This run uses the ASAP7 PDK with modified .lib files. The gates' delay, capacitance and power values were changed, so the results differ from those of the original ASAP7. The other PDK files (.lef, .gds, wire RC) are unchanged.

[config.mk]
export PLATFORM = asap7
export DESIGN_NAME = parking_gate_fsm
export DESIGN_NICKNAME = d
export VERILOG_FILES = /design/src/rtl/parking_gate_fsm.sv
export SDC_FILE = /design/constraint.sdc
export NUM_CORES = 1
export LEC_CHECK = 0
export ABC_AREA = 0
export BC_NLDM_LIB_FILES = /design/modified/asap7sc7p5t_AO_RVT_FF_nldm_211120.lib /design/modified/asap7sc7p5t_INVBUF_RVT_FF_nldm_220122.lib /design/modified/asap7sc7p5t_OA_RVT_FF_nldm_211120.lib /design/modified/asap7sc7p5t_SIMPLE_RVT_FF_nldm_211120.lib /design/modified/asap7sc7p5t_SEQ_RVT_FF_nldm_220123.lib
export BUFFER_PORTS_ARGS = -buffer_cell BUFx3_ASAP7_75t_R
export CORE_MARGIN = 0.75
export CORE_UTILIZATION = 30
export CORNER = BC
export CTS_BUF_LIST = BUFx8_ASAP7_75t_R
export CTS_CLUSTER_DIAMETER = 30
export DETAILED_ROUTE_END_ITERATION = 8
export PLACE_DENSITY = 0.53
export SLEW_MARGIN = 20
export SYNTH_ARGS = -nofsm -noshare
export SYNTH_HDL_FRONTEND = slang
export SYNTH_SLANG_ARGS = --single-unit
[constraint.sdc]
# times in ps, capacitances in fF
create_clock -name clk -period 340 [get_ports clk]
set_input_delay 0 -clock clk [delete_from_list [all_inputs] [get_ports clk]]
set_output_delay 0 -clock clk [all_outputs]
set_load 3 [all_outputs]
[src/rtl/parking_gate_fsm.sv]
// Entrance beam decoder: sync + debounce sensors A/B, track crossings, pulse inc/dec.
// Latency: raw edge -> filtered edge 2+DEBOUNCE_CYCLES, pulse one edge later; no backpressure.
// Optional stall timeout into FAULT when PARKING_GATE_TIMEOUT_EN is defined.
module parking_gate_fsm #(
  parameter int unsigned DEBOUNCE_CYCLES = 4,
  parameter int unsigned TIMEOUT_CYCLES  = 1000
) (
  input  logic       clk,
  input  logic       reset,
  input  logic       sensor_a,
  input  logic       sensor_b,
  output logic [1:0] inc_dec,
  output logic       fault,
  output logic       busy
);

  typedef enum logic [2:0] {
    IDLE, ENTER_A, ENTER_AB, ENTER_B, EXIT_B, EXIT_AB, EXIT_A, FAULT
  } state_t;

  localparam logic [7:0] DB_MAX = 8'(DEBOUNCE_CYCLES);

  // Index 1 is sensor A, index 0 is sensor B, so {a_f, b_f} == filt_q.
  logic [1:0]       sync1_q, sync2_q;
  logic [1:0]       filt_q, filt_d;
  logic [1:0][7:0]  db_cnt_q, db_cnt_d;
  logic             a_f, b_f;

  state_t     state_q, state_d;
  logic [1:0] inc_dec_q, inc_dec_d;
  logic       fault_q, busy_q;
  logic       tmo_hit;

  assign a_f = filt_q[1];
  assign b_f = filt_q[0];

  always_comb begin
    filt_d   = filt_q;
    db_cnt_d = db_cnt_q;
    for (int i = 0; i < 2; i++) begin
      if (sync2_q[i] == filt_q[i]) begin
        db_cnt_d[i] = 8'd0;
      end else if (db_cnt_q[i] + 8'd1 == DB_MAX) begin
        filt_d[i]   = sync2_q[i];
        db_cnt_d[i] = 8'd0;
      end else begin
        db_cnt_d[i] = db_cnt_q[i] + 8'd1;
      end
    end
  end

  always_comb begin
    state_d   = state_q;
    inc_dec_d = 2'b00;
    unique case (state_q)
      IDLE:     case (filt_q) 2'b10: state_d = ENTER_A;  2'b01: state_d = EXIT_B;
                                2'b11: state_d = FAULT;    default: ; endcase
      ENTER_A:  case (filt_q) 2'b11: state_d = ENTER_AB; 2'b00: state_d = IDLE;
                                2'b01: state_d = FAULT;    default: ; endcase
      ENTER_AB: case (filt_q) 2'b01: state_d = ENTER_B;  2'b10: state_d = ENTER_A;
                                2'b00: state_d = FAULT;    default: ; endcase
      ENTER_B:  case (filt_q) 2'b00: begin state_d = IDLE; inc_dec_d = 2'b10; end
                                2'b11: state_d = ENTER_AB; 2'b10: state_d = FAULT;
                                default: ; endcase
      EXIT_B:   case (filt_q) 2'b11: state_d = EXIT_AB;  2'b00: state_d = IDLE;
                                2'b10: state_d = FAULT;    default: ; endcase
      EXIT_AB:  case (filt_q) 2'b10: state_d = EXIT_A;   2'b01: state_d = EXIT_B;
                                2'b00: state_d = FAULT;    default: ; endcase
      EXIT_A:   case (filt_q) 2'b00: begin state_d = IDLE; inc_dec_d = 2'b01; end
                                2'b11: state_d = EXIT_AB;  2'b01: state_d = FAULT;
                                default: ; endcase
      FAULT:    if (filt_q == 2'b00) state_d = IDLE;
      default:  state_d = FAULT;
    endcase
    // A stalled sequence is abandoned silently, even if it would have completed now.
    if (tmo_hit) begin
      state_d   = FAULT;
      inc_dec_d = 2'b00;
    end
  end

`ifdef PARKING_GATE_TIMEOUT_EN
  localparam logic [15:0] TMO_MAX = 16'(TIMEOUT_CYCLES);
  logic [15:0] tmo_q, tmo_d;

  assign tmo_hit = (tmo_q == TMO_MAX);

  always_comb begin
    tmo_d = tmo_q + 16'd1;
    if (state_d != state_q || state_q == IDLE || state_q == FAULT) tmo_d = 16'd0;
  end

  always_ff @(posedge clk or posedge reset) begin
    if (reset) tmo_q <= 16'd0;
    else       tmo_q <= tmo_d;
  end
`else
  assign tmo_hit = 1'b0;
`endif

  always_ff @(posedge clk or posedge reset) begin
    if (reset) begin
      sync1_q   <= 2'b00;
      sync2_q   <= 2'b00;
      filt_q    <= 2'b00;
      db_cnt_q  <= '0;
      state_q   <= IDLE;
      inc_dec_q <= 2'b00;
      fault_q   <= 1'b0;
      busy_q    <= 1'b0;
    end else begin
      sync1_q   <= {sensor_a, sensor_b};
      sync2_q   <= sync1_q;
      filt_q    <= filt_d;
      db_cnt_q  <= db_cnt_d;
      state_q   <= state_d;
      inc_dec_q <= inc_dec_d;
      fault_q   <= (state_d == FAULT);
      busy_q    <= (state_d != IDLE) && (state_d != FAULT);
    end
  end

  assign inc_dec = inc_dec_q;
  assign fault   = fault_q;
  assign busy    = busy_q;

endmodule
[asap7_excerpts/config.mk]
# Excerpt of asap7/config.mk
# The design's config.mk overrides what is set with ?=.
export DONT_USE_CELLS          = *x1p*_ASAP7* *xp*_ASAP7*
export DONT_USE_CELLS          += SDF* ICG*
export PLACE_DENSITY ?= 0.60
export MIN_ROUTING_LAYER       ?= M2
export MIN_CLK_ROUTING_LAYER   ?= M4
export MAX_ROUTING_LAYER       ?= M7
[asap7_excerpts/tech.lef]
# Excerpt of asap7/lef/asap7_tech_1x_201209.lef
LAYER M1
  TYPE ROUTING ;
  DIRECTION VERTICAL ;
  PITCH 0.036 ;
  WIDTH 0.018 ;
END M1
LAYER M2
  TYPE ROUTING ;
  DIRECTION HORIZONTAL ;
  WIDTH 0.018 ;
  PITCH 0.045 0.036 ;
END M2
LAYER M3
  TYPE ROUTING ;
  DIRECTION VERTICAL ;
  PITCH 0.036 ;
  WIDTH 0.018 ;
END M3
LAYER M4
  TYPE ROUTING ;
  DIRECTION HORIZONTAL ;
  PITCH 0.048 ;
  WIDTH 0.024 ;
END M4
LAYER M5
  TYPE ROUTING ;
  DIRECTION VERTICAL ;
  PITCH 0.048 ;
  WIDTH 0.024 ;
END M5
LAYER M6
  TYPE ROUTING ;
  DIRECTION HORIZONTAL ;
  PITCH 0.064 ;
  WIDTH 0.032 ;
END M6
LAYER M7
  TYPE ROUTING ;
  DIRECTION VERTICAL ;
  PITCH 0.064 ;
  WIDTH 0.032 ;
  TYPE ROUTING ;
  DIRECTION VERTICAL ;
END M7
# Excerpt of asap7/lef/asap7sc7p5t_28_R_1x_220121a.lef
SITE asap7sc7p5t
  CLASS CORE ;
  SIZE 0.054 BY 0.270 ;
END asap7sc7p5t
[asap7_excerpts/setRC.tcl]
# Excerpt of asap7/setRC.tcl
# Resistance in kohm and capacitance in fF, per um of wire. Final timing uses extracted values instead.
set_layer_rc -layer M2 -resistance 4.62311E-02 -capacitance 1.84542E-01
set_layer_rc -layer M3 -resistance 3.63251E-02 -capacitance 1.53955E-01
set_layer_rc -layer M4 -resistance 2.03083E-02 -capacitance 1.89434E-01
set_layer_rc -layer M5 -resistance 1.93005E-02 -capacitance 1.71593E-01
set_layer_rc -layer M6 -resistance 1.18619E-02 -capacitance 1.76146E-01
set_layer_rc -layer M7 -resistance 1.25311E-02 -capacitance 1.47030E-01
set_wire_rc -signal -resistance 3.23151E-02 -capacitance 1.73323E-01
set_wire_rc -clock -resistance 5.13971E-02 -capacitance 1.44549E-01
[asap7_excerpts/modified/cells.lib]
/* Modified .lib (not the original ASAP7 values) */
/* An excerpt, not the whole library; the values are the modified ones that the flow read. Cells:
   for some kinds of gate, the type with the most instances after synthesis of the first run. It
   also covers part of the worst setup path after layout of the first run. Some of that path's arcs
   have their delay table, with only the index points near the path's slews and loads. Further
   tables are examples, with their first few index points only. Units and nominal conditions, the
   same in each file, are given once. Other cells, attributes and tables are omitted. */
/* /design/modified/asap7sc7p5t_AO_RVT_FF_nldm_211120.lib (modified) */
library (asap7sc7p5t_AO_RVT_FF_nldm_211120) {
  delay_model : table_lookup;
  capacitive_load_unit (1,ff);
  leakage_power_unit : "1pW";
  time_unit : "1ps";
  voltage_unit : "1V";
  nom_voltage : 0.77;
  lu_table_template (delay_template_7x7_x1) {
    variable_1 : input_net_transition;
    variable_2 : total_output_net_capacitance;
  }
  cell (AO21x1_ASAP7_75t_R) {
    area : 0.08748;
    leakage_power () {
      value : 75.4539;
    }
    pin (Y) {
      direction : output;
      function : "(A1 * A2) + (B)";
      max_capacitance : 46.08;
    }
    pin (A1) {
      direction : input;
      capacitance : 0.570407;
    }
    pin (A2) {
      direction : input;
      capacitance : 0.583439;
    }
    pin (B) {
      direction : input;
      capacitance : 0.583706;
    }
  }
  cell (AOI21x1_ASAP7_75t_R) {
    area : 0.11664;
    pin (Y) {
      direction : output;
      function : "(!A1 * !B) + (!A2 * !B)";
      max_capacitance : 23.04;
      timing () {
        related_pin : "A2";
        timing_sense : negative_unate;
        timing_type : combinational;
        cell_rise (delay_template_7x7_x1) {
          index_1 ("5, 10, 20");
          index_2 ("0.72, 1.44");
          values ( \
            "9.1669, 11.4199", \
            "10.6183, 12.902", \
            "12.8072, 15.4458" \
          );
        }
      }
    }
    pin (A1) {
      direction : input;
      capacitance : 1.14061;
    }
    pin (A2) {
      direction : input;
      capacitance : 1.00259;
    }
    pin (B) {
      direction : input;
      capacitance : 1.14229;
    }
  }
}
/* /design/modified/asap7sc7p5t_INVBUF_RVT_FF_nldm_220122.lib (modified) */
library (asap7sc7p5t_INVBUF_RVT_FF_nldm_211120) {
  lu_table_template (delay_template_7x7_x1) {
    variable_1 : input_net_transition;
    variable_2 : total_output_net_capacitance;
  }
  cell (BUFx3_ASAP7_75t_R) {
    area : 0.08748;
    leakage_power () {
      value : 95.2395;
    }
    pin (Y) {
      direction : output;
      function : "A";
      max_capacitance : 92.16;
      timing () {
        related_pin : "A";
        timing_sense : positive_unate;
        timing_type : combinational;
        cell_rise (delay_template_7x7_x1) {
          index_1 ("5, 10");
          index_2 ("1.44, 2.88, 5.76");
          values ( \
            "15.8908, 18.1809, 22.1508", \
            "17.9851, 20.2453, 24.2002" \
          );
        }
      }
    }
    pin (A) {
      direction : input;
      capacitance : 0.79754;
    }
  }
  cell (INVx1_ASAP7_75t_R) {
    area : 0.04374;
    leakage_power () {
      value : 23.1575;
    }
    pin (Y) {
      direction : output;
      function : "!A";
      max_capacitance : 46.08;
      timing () {
        related_pin : "A";
        timing_sense : negative_unate;
        timing_type : combinational;
        cell_rise (delay_template_7x7_x1) {
          index_1 ("5, 10, 20");
          index_2 ("0.72, 1.44, 2.88");
          values ( \
            "5.5599, 7.67398, 11.8137", \
            "7.14212, 9.4742, 13.5953", \
            "9.38125, 12.479, 17.3602" \
          );
        }
      }
    }
    pin (A) {
      direction : input;
      capacitance : 0.670042;
    }
  }
}
/* /design/modified/asap7sc7p5t_OA_RVT_FF_nldm_211120.lib (modified) */
library (asap7sc7p5t_OA_RVT_FF_nldm_211120) {
  lu_table_template (delay_template_7x7_x1) {
    variable_1 : input_net_transition;
    variable_2 : total_output_net_capacitance;
  }
  cell (OAI21x1_ASAP7_75t_R) {
    area : 0.11664;
    leakage_power () {
      value : 68.6809;
    }
    pin (Y) {
      direction : output;
      function : "(!A1 * !A2) + (!B)";
      max_capacitance : 46.08;
      timing () {
        related_pin : "A1";
        timing_sense : negative_unate;
        timing_type : combinational;
        cell_rise (delay_template_7x7_x1) {
          index_1 ("5, 10, 20");
          index_2 ("0.72, 1.44");
          values ( \
            "6.86169, 8.58604", \
            "8.21657, 9.91386", \
            "10.4777, 12.5771" \
          );
        }
      }
    }
    pin (A1) {
      direction : input;
      capacitance : 1.20203;
    }
    pin (A2) {
      direction : input;
      capacitance : 1.04655;
    }
    pin (B) {
      direction : input;
      capacitance : 1.33752;
    }
  }
}
/* /design/modified/asap7sc7p5t_SIMPLE_RVT_FF_nldm_211120.lib (modified) */
library (asap7sc7p5t_SIMPLE_RVT_FF_nldm_250407) {
  lu_table_template (delay_template_7x7) {
    variable_1 : input_net_transition;
    variable_2 : total_output_net_capacitance;
  }
  power_lut_template (power_template_7x7) {
    variable_1 : input_transition_time;
    variable_2 : total_output_net_capacitance;
  }
  cell (AND3x1_ASAP7_75t_R) {
    area : 0.08748;
    cell_leakage_power : 36.7549;
    leakage_power () {
      value : 36.7549;
    }
    pin (Y) {
      direction : output;
      function : "(A * B * C)";
      max_capacitance : 46.08;
      timing () {
        related_pin : "A";
        timing_sense : positive_unate;
        timing_type : combinational;
        cell_rise (delay_template_7x7) {
          index_1 ("5, 10, 20");
          index_2 ("0.72, 1.44, 2.88");
          values ( \
            "14.5913, 16.9628, 21.0122", \
            "15.7546, 18.1128, 22.156", \
            "18.0604, 20.431, 24.4869" \
          );
        }
      }
      internal_power () {
        related_pin : "C";
        rise_power (power_template_7x7) {
          index_1 ("5, 10");
          index_2 ("0.72, 1.44, 2.88");
          values ( \
            "0.561294, 0.576536, 0.59493", \
            "0.544743, 0.559821, 0.578272" \
          );
        }
      }
    }
    pin (A) {
      direction : input;
      capacitance : 0.620656;
    }
    pin (B) {
      direction : input;
      capacitance : 0.581825;
    }
    pin (C) {
      direction : input;
      capacitance : 0.613146;
    }
  }
  cell (NAND2x1_ASAP7_75t_R) {
    area : 0.08748;
    cell_leakage_power : 65.7205;
    leakage_power () {
      value : 65.7205;
    }
    pin (Y) {
      direction : output;
      function : "(!A) + (!B)";
      max_capacitance : 46.08;
      timing () {
        related_pin : "A";
        timing_sense : negative_unate;
        timing_type : combinational;
        cell_rise (delay_template_7x7) {
          index_1 ("5, 10, 20");
          index_2 ("0.72, 1.44, 2.88");
          values ( \
            "6.20395, 7.80576, 10.9194", \
            "7.51518, 9.12656, 12.2614", \
            "9.83544, 11.7527, 15.0112" \
          );
        }
      }
      internal_power () {
        related_pin : "B";
        rise_power (power_template_7x7) {
          index_1 ("5, 10, 20");
          index_2 ("0.72, 1.44, 2.88");
          values ( \
            "0.409207, 0.447396, 0.482338", \
            "0.373221, 0.406354, 0.444892", \
            "0.360499, 0.38032, 0.406912" \
          );
        }
      }
    }
    pin (A) {
      direction : input;
      capacitance : 0.960292;
    }
    pin (B) {
      direction : input;
      capacitance : 0.961689;
    }
  }
  cell (NOR2x1_ASAP7_75t_R) {
    area : 0.08748;
    cell_leakage_power : 28.8999;
    leakage_power () {
      value : 28.8999;
    }
    pin (Y) {
      direction : output;
      function : "(!A * !B)";
      max_capacitance : 46.08;
      timing () {
        related_pin : "A";
        timing_sense : negative_unate;
        timing_type : combinational;
        cell_rise (delay_template_7x7) {
          index_1 ("5, 10, 20");
          index_2 ("0.72, 1.44");
          values ( \
            "6.72714, 8.60009", \
            "7.93548, 9.86821", \
            "9.49221, 11.7966" \
          );
        }
      }
    }
    pin (A) {
      direction : input;
      capacitance : 0.91513;
    }
    pin (B) {
      direction : input;
      capacitance : 0.92752;
    }
  }
  cell (OR2x2_ASAP7_75t_R) {
    area : 0.08748;
    pin (Y) {
      direction : output;
      function : "(A) + (B)";
      max_capacitance : 92.16;
      timing () {
        related_pin : "B";
        timing_sense : positive_unate;
        timing_type : combinational;
        cell_fall (delay_template_7x7) {
          index_1 ("10, 20, 40, 80");
          index_2 ("1.44, 2.88, 5.76, 11.52");
          values ( \
            "25.1563, 28.6376, 34.459, 44.7087", \
            "29.4578, 32.9196, 38.7544, 49.0246", \
            "36.0052, 39.5933, 45.5351, 55.9506", \
            "45.044, 48.8124, 54.9, 65.3838" \
          );
        }
      }
    }
    pin (A) {
      direction : input;
      capacitance : 0.562637;
    }
    pin (B) {
      direction : input;
      capacitance : 0.560601;
    }
  }
  cell (OR3x1_ASAP7_75t_R) {
    area : 0.08748;
    cell_leakage_power : 37.1314;
    leakage_power () {
      value : 37.1314;
    }
    pin (Y) {
      direction : output;
      function : "(A) + (B) + (C)";
      max_capacitance : 46.08;
      timing () {
        related_pin : "C";
        timing_sense : positive_unate;
        timing_type : combinational;
        cell_fall (delay_template_7x7) {
          index_1 ("5, 10, 20");
          index_2 ("1.44, 2.88, 5.76");
          values ( \
            "31.6876, 37.7358, 48.217", \
            "32.942, 38.9887, 49.4775", \
            "35.3431, 41.3926, 51.8905" \
          );
        }
      }
    }
    pin (A) {
      direction : input;
      capacitance : 0.640621;
    }
    pin (B) {
      direction : input;
      capacitance : 0.600923;
    }
    pin (C) {
      direction : input;
      capacitance : 0.633343;
    }
  }
  cell (OR3x2_ASAP7_75t_R) {
    area : 0.10206;
    pin (Y) {
      direction : output;
      function : "(A) + (B) + (C)";
      max_capacitance : 92.16;
      timing () {
        related_pin : "A";
        timing_sense : positive_unate;
        timing_type : combinational;
        cell_fall (delay_template_7x7) {
          index_1 ("20, 40, 80");
          index_2 ("1.44, 2.88, 5.76");
          values ( \
            "38.0657, 42.1912, 48.896", \
            "45.8454, 50.0493, 56.7753", \
            "57.1983, 61.4613, 68.4075" \
          );
        }
      }
    }
    pin (A) {
      direction : input;
      capacitance : 0.64148;
    }
    pin (B) {
      direction : input;
      capacitance : 0.600871;
    }
    pin (C) {
      direction : input;
      capacitance : 0.63054;
    }
  }
  cell (TIEHIx1_ASAP7_75t_R) {
    area : 0.04374;
    cell_leakage_power : 0.908088;
    leakage_power () {
      value : 0.908088;
    }
    pin (H) {
      direction : output;
      function : "1";
    }
  }
  cell (XOR2x2_ASAP7_75t_R) {
    area : 0.16038;
    cell_leakage_power : 104.095;
    leakage_power () {
      value : 104.095;
    }
    pin (Y) {
      direction : output;
      function : "(A * !B) + (!A * B)";
      max_capacitance : 92.16;
      timing () {
        related_pin : "A";
        timing_sense : non_unate;
        timing_type : combinational;
        cell_rise (delay_template_7x7) {
          index_1 ("5, 10, 20");
          index_2 ("1.44, 2.88, 5.76");
          values ( \
            "23.7056, 26.3587, 30.875", \
            "25.2114, 27.8687, 32.3841", \
            "27.8302, 30.4898, 35.008" \
          );
        }
      }
    }
    pin (A) {
      direction : input;
      capacitance : 1.17507;
    }
    pin (B) {
      direction : input;
      capacitance : 1.27645;
    }
  }
}
/* /design/modified/asap7sc7p5t_SEQ_RVT_FF_nldm_220123.lib (modified) */
library (asap7sc7p5t_SEQ_RVT_FF_nldm_220123) {
  lu_table_template (delay_template_7x7) {
    variable_1 : input_net_transition;
    variable_2 : total_output_net_capacitance;
  }
  power_lut_template (passive_power_template_7x1) {
    variable_1 : input_transition_time;
  }
  cell (DFFASRHQNx1_ASAP7_75t_R) {
    area : 0.37908;
    leakage_power () {
      value : 122.029;
    }
    pin (QN) {
      direction : output;
      function : "IQN";
      max_capacitance : 46.08;
      timing () {
        related_pin : "CLK";
        timing_sense : non_unate;
        timing_type : rising_edge;
        cell_fall (delay_template_7x7) {
          index_1 ("10, 20");
          index_2 ("2.88, 5.76");
          values ( \
            "59.8852, 71.8269", \
            "63.3629, 75.3052" \
          );
        }
      }
    }
    pin (CLK) {
      direction : input;
      capacitance : 0.593719;
      internal_power () {
        when : "(!D * !RESETN * !SETN * !QN)";
        rise_power (passive_power_template_7x1) {
          index_1 ("5, 10");
          values ( \
            "0.438195, 0.431855" \
          );
        }
      }
    }
    pin (D) {
      direction : input;
      capacitance : 0.735646;
    }
    pin (RESETN) {
      direction : input;
      capacitance : 0.947433;
    }
    pin (SETN) {
      direction : input;
      capacitance : 1.37406;
    }
    ff (IQN,IQNN) {
      clear : "!SETN";
      clocked_on : "CLK";
      next_state : "!D";
      preset : "!RESETN";
    }
  }
}
(results with the modified .lib)
Use of the excerpt's cells after synthesis of the first run

Instances and area:

| cell                          | number | area of all instances (sq um) |
|---|---|---|
| DFFASRHQNx1                   | 29     | 10.993 |
| INVx1                         | 14     | 0.612 |
| AND3x1                        | 12     | 1.050 |
| NAND2x1                       | 10     | 0.875 |
| OR3x1                         | 8      | 0.700 |
| OAI21x1                       | 5      | 0.583 |
| AO21x1                        | 5      | 0.437 |
| OR2x2                         | 5      | 0.437 |
| XOR2x2                        | 4      | 0.642 |
| BUFx3                         | 3      | 0.262 |
| NOR2x1                        | 3      | 0.262 |
| AOI21x1                       | 1      | 0.117 |
| OR3x2                         | 1      | 0.102 |
| TIEHIx1                       | 1      | 0.044 |
| types not in the excerpt (15) | 34     | 3.630 |
| all cells                     | 135    | 20.747 |

Cell delays on the worst setup path of the routed design of the first run

With extracted wires. A load is pins plus wire; the timer also models wire resistance, so a delay can differ from the table's value at that load.

Path type: register -> register
Clock arrival at the launching flip-flop: 50.5 ps

Arc by arc:

| cell        | pins    | edges      | input wire delay (ps) | slew at the input (ps) | fanout | load (fF) | cell delay (ps) |
|---|---|---|---|---|---|---|---|
| DFFASRHQNx1 | CLK->QN | rise->fall | 0.0                   | 15.2                   | 5      | 4.92      | 70.0 |
| OR3x2       | A->Y    | fall->fall | 0.4                   | 47.9                   | 4      | 3.25      | 53.0 |
| OR2x2       | B->Y    | fall->fall | 0.4                   | 22.4                   | 3      | 2.66      | 33.1 |
| OR3x1       | C->Y    | fall->fall | 0.3                   | 16.7                   | 3      | 2.59      | 39.2 |
| OR2x2       | B->Y    | fall->fall | 0.3                   | 26.7                   | 3      | 2.88      | 35.1 |
| AOI21x1     | A2->Y   | fall->rise | 0.2                   | 17.6                   | 1      | 0.83      | 12.7 |

Arrival: 295.2 ps
Required time: 373.1 ps
Setup slack: 77.9 ps

(results with the modified .lib)
==> out/metrics.cfg, run 1 <==
[cells_and_area]
n_antenna_cell = 0
drive_gt1_frac = 0.271
utilization = 0.382
layout.nets = 184
area.growth.synth_to_final_pct = 23.3
finalNonFillerCells = 241

[placed_design]
routabilityCongestion = 0.544
dp.cells = 225
hpwl_um = 219
io_buffers = 7

[floorplan]
initial_core_util = 0.310
ios = 8
die_h_um = 9.82
rows = 30
die_area_um2 = 96.4
core-area_um2 = 66.9
fp.dieW_um = 9.82

[global_route]
grtUsageTotal = 0.0457
grt_max_degree = 30
grt_pass1_wl_um = 575
grt_pass1_vias = 1293
grt-ovfl-total = 0

[worst_setup_path]
reg2reg_slack_ps = 78
crit_type = reg2reg
endpoint_kind = flop
rr_startpoint = db_cnt_q[8]
setup.worst_path.start_class = flop
r2r_cells = 5
arrival_ps = 295
cp_max_fo = 5
regToRegEndpoint = db_cnt_q[15]
cp.required_ps = 373
setup.worst_path.start = db_cnt_q[8]

[clock_tree]
clkTransAtPathRegs_ps = 15
clk_path_buf_depth = 2
worstSkewPairLatency_ps = 51
clock_sinks = 29
cts-root-buf = BUFx8
cts_tree = built
postCtsSetupBuffers = 0
htree_levels = 2
cts_buffers = 5

[sta]
hold_viol = 0
rsz0062_at_grt = no
fmax_mhz = 3820
worstMarginPinSlew_ps = 223
fin_skew_ps = 2.20
post-route-period-util = 0.771
holdWs_ps = 0.869
setup_viol = 0
fin_crit_ps = 262
drv_slew = 0
slew_headroom = 0.304
finalSetupTns_ps = 0

[power_and_ir_drop]
ir_drop_mv = 4.03
power_density_nw_per_um2 = 25300
total_power_uw = 647
p_leak_uw = 0.00754

[logic_synthesis]
synth-simple-area-share = 0.287
synth_area_leaders = DFFASRHQNx1 (53%), AND3x1 (5.1%), NAND2x1 (4.2%), OR3x1 (3.4%), XOR2x2 (3.1%)
ys.warnings.count = 1
ys_ff_latch = 29
avgSynthCellArea_um2 = 0.154
synthAdderAreaFrac = 0
synth_top_area_frac = 0.530
yosys.area.top_type = DFFASRHQNx1
synth_compound_area_frac = 0.0977
yosysUniqueCellTypes = 29
syn_inst = 135
synth_comb_area_leader = simple AND/OR/NAND/NOR gates
synth_xor_xnor_area_share = 0.0309
synthesis.area_um2 = 20.7
yosysSeqAreaShare = 0.530

[drt]
drt_wl_total_um = 322
ant_nets = 0
drtIter0Drc = 34
wl_per_cell_um = 1.34
via_per_inst = 5.66
drc_errors = 0
drt_pre_antenna_iters = 4
route.vias.total = 1365

[job]
maxCapViolations = 0

[hold_path]
hold_path_class = in2async

[outcome]
status = finished, final reports clean

## worst max path at each step
stage                              end  slack [ps]  depth (start not counted)
final                     db_cnt_q[15]          78                          5
after global routing      db_cnt_q[15]          70                          5
after detailed placement  db_cnt_q[15]          82                          5
after global placement            busy          86                          6
after CTS                 db_cnt_q[15]          78                          5
after floorplan           db_cnt_q[15]          94                          5
## Yosys cell counts (all sizes together)
master and instances:
OA211 1, AND4 5, XOR2 4, NOR2 3, BUF 5, TIEHI 1
NAND2 10, AOI21 1, OAI21 5, AO32 1, OAI22 1, NAND3 2
OR2 5, DFFASRHQN 29, OR4 4, AND3 13, INV 15, OA21 5
OR3 10, AND2 6, AND5 3, NOR3 1, AO21 5
## layout by cell type, fill, tap and decap left out, types with 2 or more instances in the layout
cell type,synthesis,final
OR4x1,4,4
INVx1,14,14
OAI21x1,5,5
XOR2x2,4,4
AND4x1,4,4
NAND2x1,10,10
INVx2,0,2
AO21x1,5,5
OR2x2,5,5
DFFASRHQNx1,29,29
TIEHIx1,1,29
AND3x1,12,12
OA21x2,5,5
NAND3x1,2,2
OR3x1,8,8
BUFx3,3,7
AND5x1,3,3
AND2x2,6,6
BUFx2,2,8
INVx3,1,2
NOR2x1,3,3
BUFx8,0,5
## registers in the layout (all words and copies together), names as in the netlist
name      cells
state_q       3
busy          1
db_cnt_q     16
fault         1
filt_q        2
sync2_q       2
inc_dec       2
sync1_q       2
## cell type report
type / instances / area (µm²)
Inverter: 15 / 0.685
Fill cell: 349 / 41.3
Timing Repair Buffer: 15 / 1.20
Tie cell: 29 / 1.27
Clock inverter: 3 / 0.190
Sequential cell: 29 / 11.0
Clock buffer: 5 / 0.875
Tap cell: 60 / 1.75
Multi-Input combinational cell: 85 / 8.62
## metal layers
layer | up-vias | track usage | routed length, µm
M1 | 520 | - | -
M2 | 764 | 0.0998 | 122
M3 | 69 | 0.0890 | 168
M4 | 12 | 0.0192 | 23
M5 | 0 | 0.0157 | 7
M6 | 0 | 0 | 0
M7 | - | 0 | 0
## stage by stage
step,area [µm²],setup slack (ps)
after global placement,23.9,86.3
final,25.6,77.9
after floorplan,22.0,93.8
after global routing,25.6,70.1
after CTS,25.6,77.9
after detailed placement,23.9,81.8
## critical path: stages, from the launching register on
cell and delay, ps:
DFFASRHQNx1 70, OR3x2 53, OR2x2 33, OR3x1 39, OR2x2 35, AOI21x1 13
## logic make-up after synthesis
group	count (synthesis)
simple gates	62
xor+xnor	4
other cells	1
compound gates	19
buf+inv	20
flops	29
## repair_timing
item,4_1_cts,5_1_grt
hold endpoints to repair,2,0
hold buffers,8,0
resized for setup,0,0
## power by group
part	total, µW	internal (µW)	switching [µW]
clock network	164	109	54.7
registers	230	180	49.6
logic	253	156	97.6
total	647	445	202
Note: power is estimated with default switching activity, not from simulation.
==> run 2: changes to the inputs <==
Clock period 340 ps to 250 ps, I/O delays scaled along.
(results with the modified .lib)
==> run 2 against run 1 <==
Combinational power increased by 65%. Global-route usage shrank 0.094 points. Core utilization increased by 1.0 points. Register-to-register slack worse by 69 ps. Largest power group unchanged. Final area grew 2.7%. Hold slack got worse by 0.60 ps. Power is 42% higher. Critical path depth grew 1. First-iteration DRC count is 15% higher. Clock power is 30% higher. Highest routed layer unchanged. Fmax up 8.8%. Non-clock buffer count up 9.
==> out/metrics.cfg, run 2 (synthesized netlist as in run 1, its figures left out) <==
[outcome]
status = finished, final reports clean

[cells_and_area]
most-common-layout-cells = DFFASRHQNx1 (29), TIEHIx1 (29), BUFx3 (16), INVx1 (15), AND3x1 (12)
largest-register = db_cnt_q
layout.nets = 193  ; +4.9%
n_antenna_cell = 0  ; unchanged
largest_register_ffs = 16  ; unchanged
area.growth.synth_to_final_pct = 26.6
finalNonFillerCells = 249  ; +3.3%
top_regs = db_cnt_q (16), state_q (3)
drive_gt1_frac = 0.296  ; +0.0256

[worst_setup_path]
setup.worst_path.start_class = flop
crit_type = reg2reg
slowest_delay_ps = 78  ; +8 ps
arrival_ps = 274  ; -21 ps
cpMaxStageDelayCell = DFFASRHQNx1
crit_family = flip-flops
crit_buf_inv = 1  ; +1
crit_chain = INVx1 -> AO21x1 -> AO32x1 -> OR4x1 -> AND3x2 -> NOR2x1
cp_max_fo = 10  ; +5
cp.required_ps = 283  ; -90 ps
endpoint_kind = flop

[sta]
drv_slew = 0  ; unchanged
worstMarginPinSlew_ps = 219  ; -3.97 ps
fin_crit_ps = 241  ; -21.1 ps
setup_viol = 0  ; unchanged
fmax_mhz = 4150  ; +8.8%
fin_skew_ps = 2.00  ; -0.204 ps
hold_viol = 0  ; unchanged
finalSetupTns_ps = 0  ; unchanged
post-route-period-util = 0.964  ; +0.193
holdWs_ps = 0.267  ; -0.603 ps
rsz0062_at_grt = no
slew_headroom = 0.317  ; +0.0124

[global_route]
grt_pass1_wl_um = 565  ; -1.7%
grtUsageTotal = 0.0448  ; -0.000937
grt-ovfl-total = 0  ; unchanged
grt_pass1_vias = 1318  ; +1.9%
grt_max_degree = 30  ; unchanged

[floorplan]
ios = 8  ; unchanged
rows = 30  ; unchanged
die_h_um = 9.82  ; unchanged
die_area_um2 = 96.4  ; unchanged
fp.dieW_um = 9.82  ; unchanged
initial_core_util = 0.310  ; unchanged
core-area_um2 = 66.9  ; unchanged

[power_and_ir_drop]
p_leak_uw = 0.00815  ; +8.0%
switching_share = 0.299  ; -0.0130
clockPowerShare = 0.233  ; -0.020
ir_drop_mv = 5.99  ; +49%
power_density_nw_per_um2 = 34900  ; +38%
power_frac_comb = 0.457  ; +0.066
p_int_uw = 642  ; +44%
p_seq_frac = 0.310  ; -0.045
switchingPower_uw = 274  ; +36%

[clock_tree]
cts_hold_buf = 8  ; unchanged
clk_path_buf_depth = 2  ; unchanged
ctsResizeCount = 0  ; unchanged
cts-root-buf = BUFx8
cts_tree = built
cts_buffers = 5  ; unchanged
htree_levels = 2  ; unchanged
clkTransAtPathRegs_ps = 14  ; about the same
postCtsSetupBuffers = 0  ; unchanged
worstSkewPairLatency_ps = 50  ; about the same
clock_sinks = 29  ; unchanged

[placed_design]
dp.cells = 234  ; +4.0%
io_buffers = 7  ; unchanged
hpwl_um = 225  ; +2.4%
routabilityCongestion = 0.547  ; +0.50%

[job]
maxCapViolations = 0  ; unchanged

[drt]
wl_per_cell_um = 1.26  ; -5.6%
drt_pre_antenna_iters = 4  ; unchanged
route.vias.total = 1388  ; +1.7%
drt_wl_total_um = 314  ; -2.5%
drtIter0Drc = 39  ; +15%
ant_nets = 0  ; unchanged
via_per_inst = 5.57  ; -1.6%
drc_errors = 0  ; unchanged

[hold_path]
hold_path_class = in2async

run 2: layout make-up:
type / instances / area [µm²]
Fill cell: 324 / 40.6
Sequential cell: 29 / 11.0
Multi-Input combinational cell: 85 / 8.62
Timing Repair Buffer: 24 / 1.98
Tap cell: 60 / 1.75
Tie cell: 29 / 1.27
Clock buffer: 5 / 0.875
Inverter: 15 / 0.685
Clock inverter: 2 / 0.102
run 2: path summary, 6_finish.rpt:
kind,from,endpoint,slack (ps),cells after the start
setup reg to reg,filt_q[1],busy,9,6
max in group asynchronous,reset,state_q[0],215,2
hold reg to reg,sync1_q[0],sync2_q[0],38,1
setup / recovery,filt_q[1],busy,9,6
min in group clk,sensor_a,sync1_q[1],17,5
hold / removal,reset,sync1_q[1],0.3,2
run 2: layer usage:
metal | global-route usage | routed length [µm] | up-vias | share of wire
M1 | - | - | 537 | -
M3 | 0.0873 | 159 | 58 | 0.51
M6 | 0 | 0 | 0 | 0
M5 | 0.0165 | 8 | 0 | 0.025
M2 | 0.0943 | 120 | 782 | 0.38
M7 | 0 | 0 | - | 0
M4 | 0.0212 | 25 | 11 | 0.080
run 2: worst reg2reg max path: cells and delay by family, from the launching register on:
| family | cells | stage delay, ps |
|---|---|---|
| compound gates | 2 | 52 |
| simple gates | 3 | 68 |
| buf+inv | 1 | 27 |
| flops | 1 | 78 |
run 2: stage by stage:
stage / utilization / cell area [µm²] / total power (µW) / worst slack, ps
final: 0.393 / 26.3 / 916 / 9.05
after CTS: 0.393 / 26.3 / 920 / 12.1
after global routing: 0.393 / 26.3 / 946 / 4.61
after global placement: 0.369 / 24.7 / 700 / 18.0
after floorplan: - / 22.0 / 652 / 3.82
after detailed placement: 0.369 / 24.7 / 703 / 14.9
run 2: power by group through the flow:
stage | sequential (µW) | combinational (µW) | clock, µW
2_1_floorplan | 287 | 364 | 0
3_3_place_gp | 288 | 411 | 0
3_5_place_dp | 288 | 414 | 0
4_1_cts | 284 | 418 | 218
5_1_grt | 287 | 435 | 223
6_report | 284 | 418 | 214
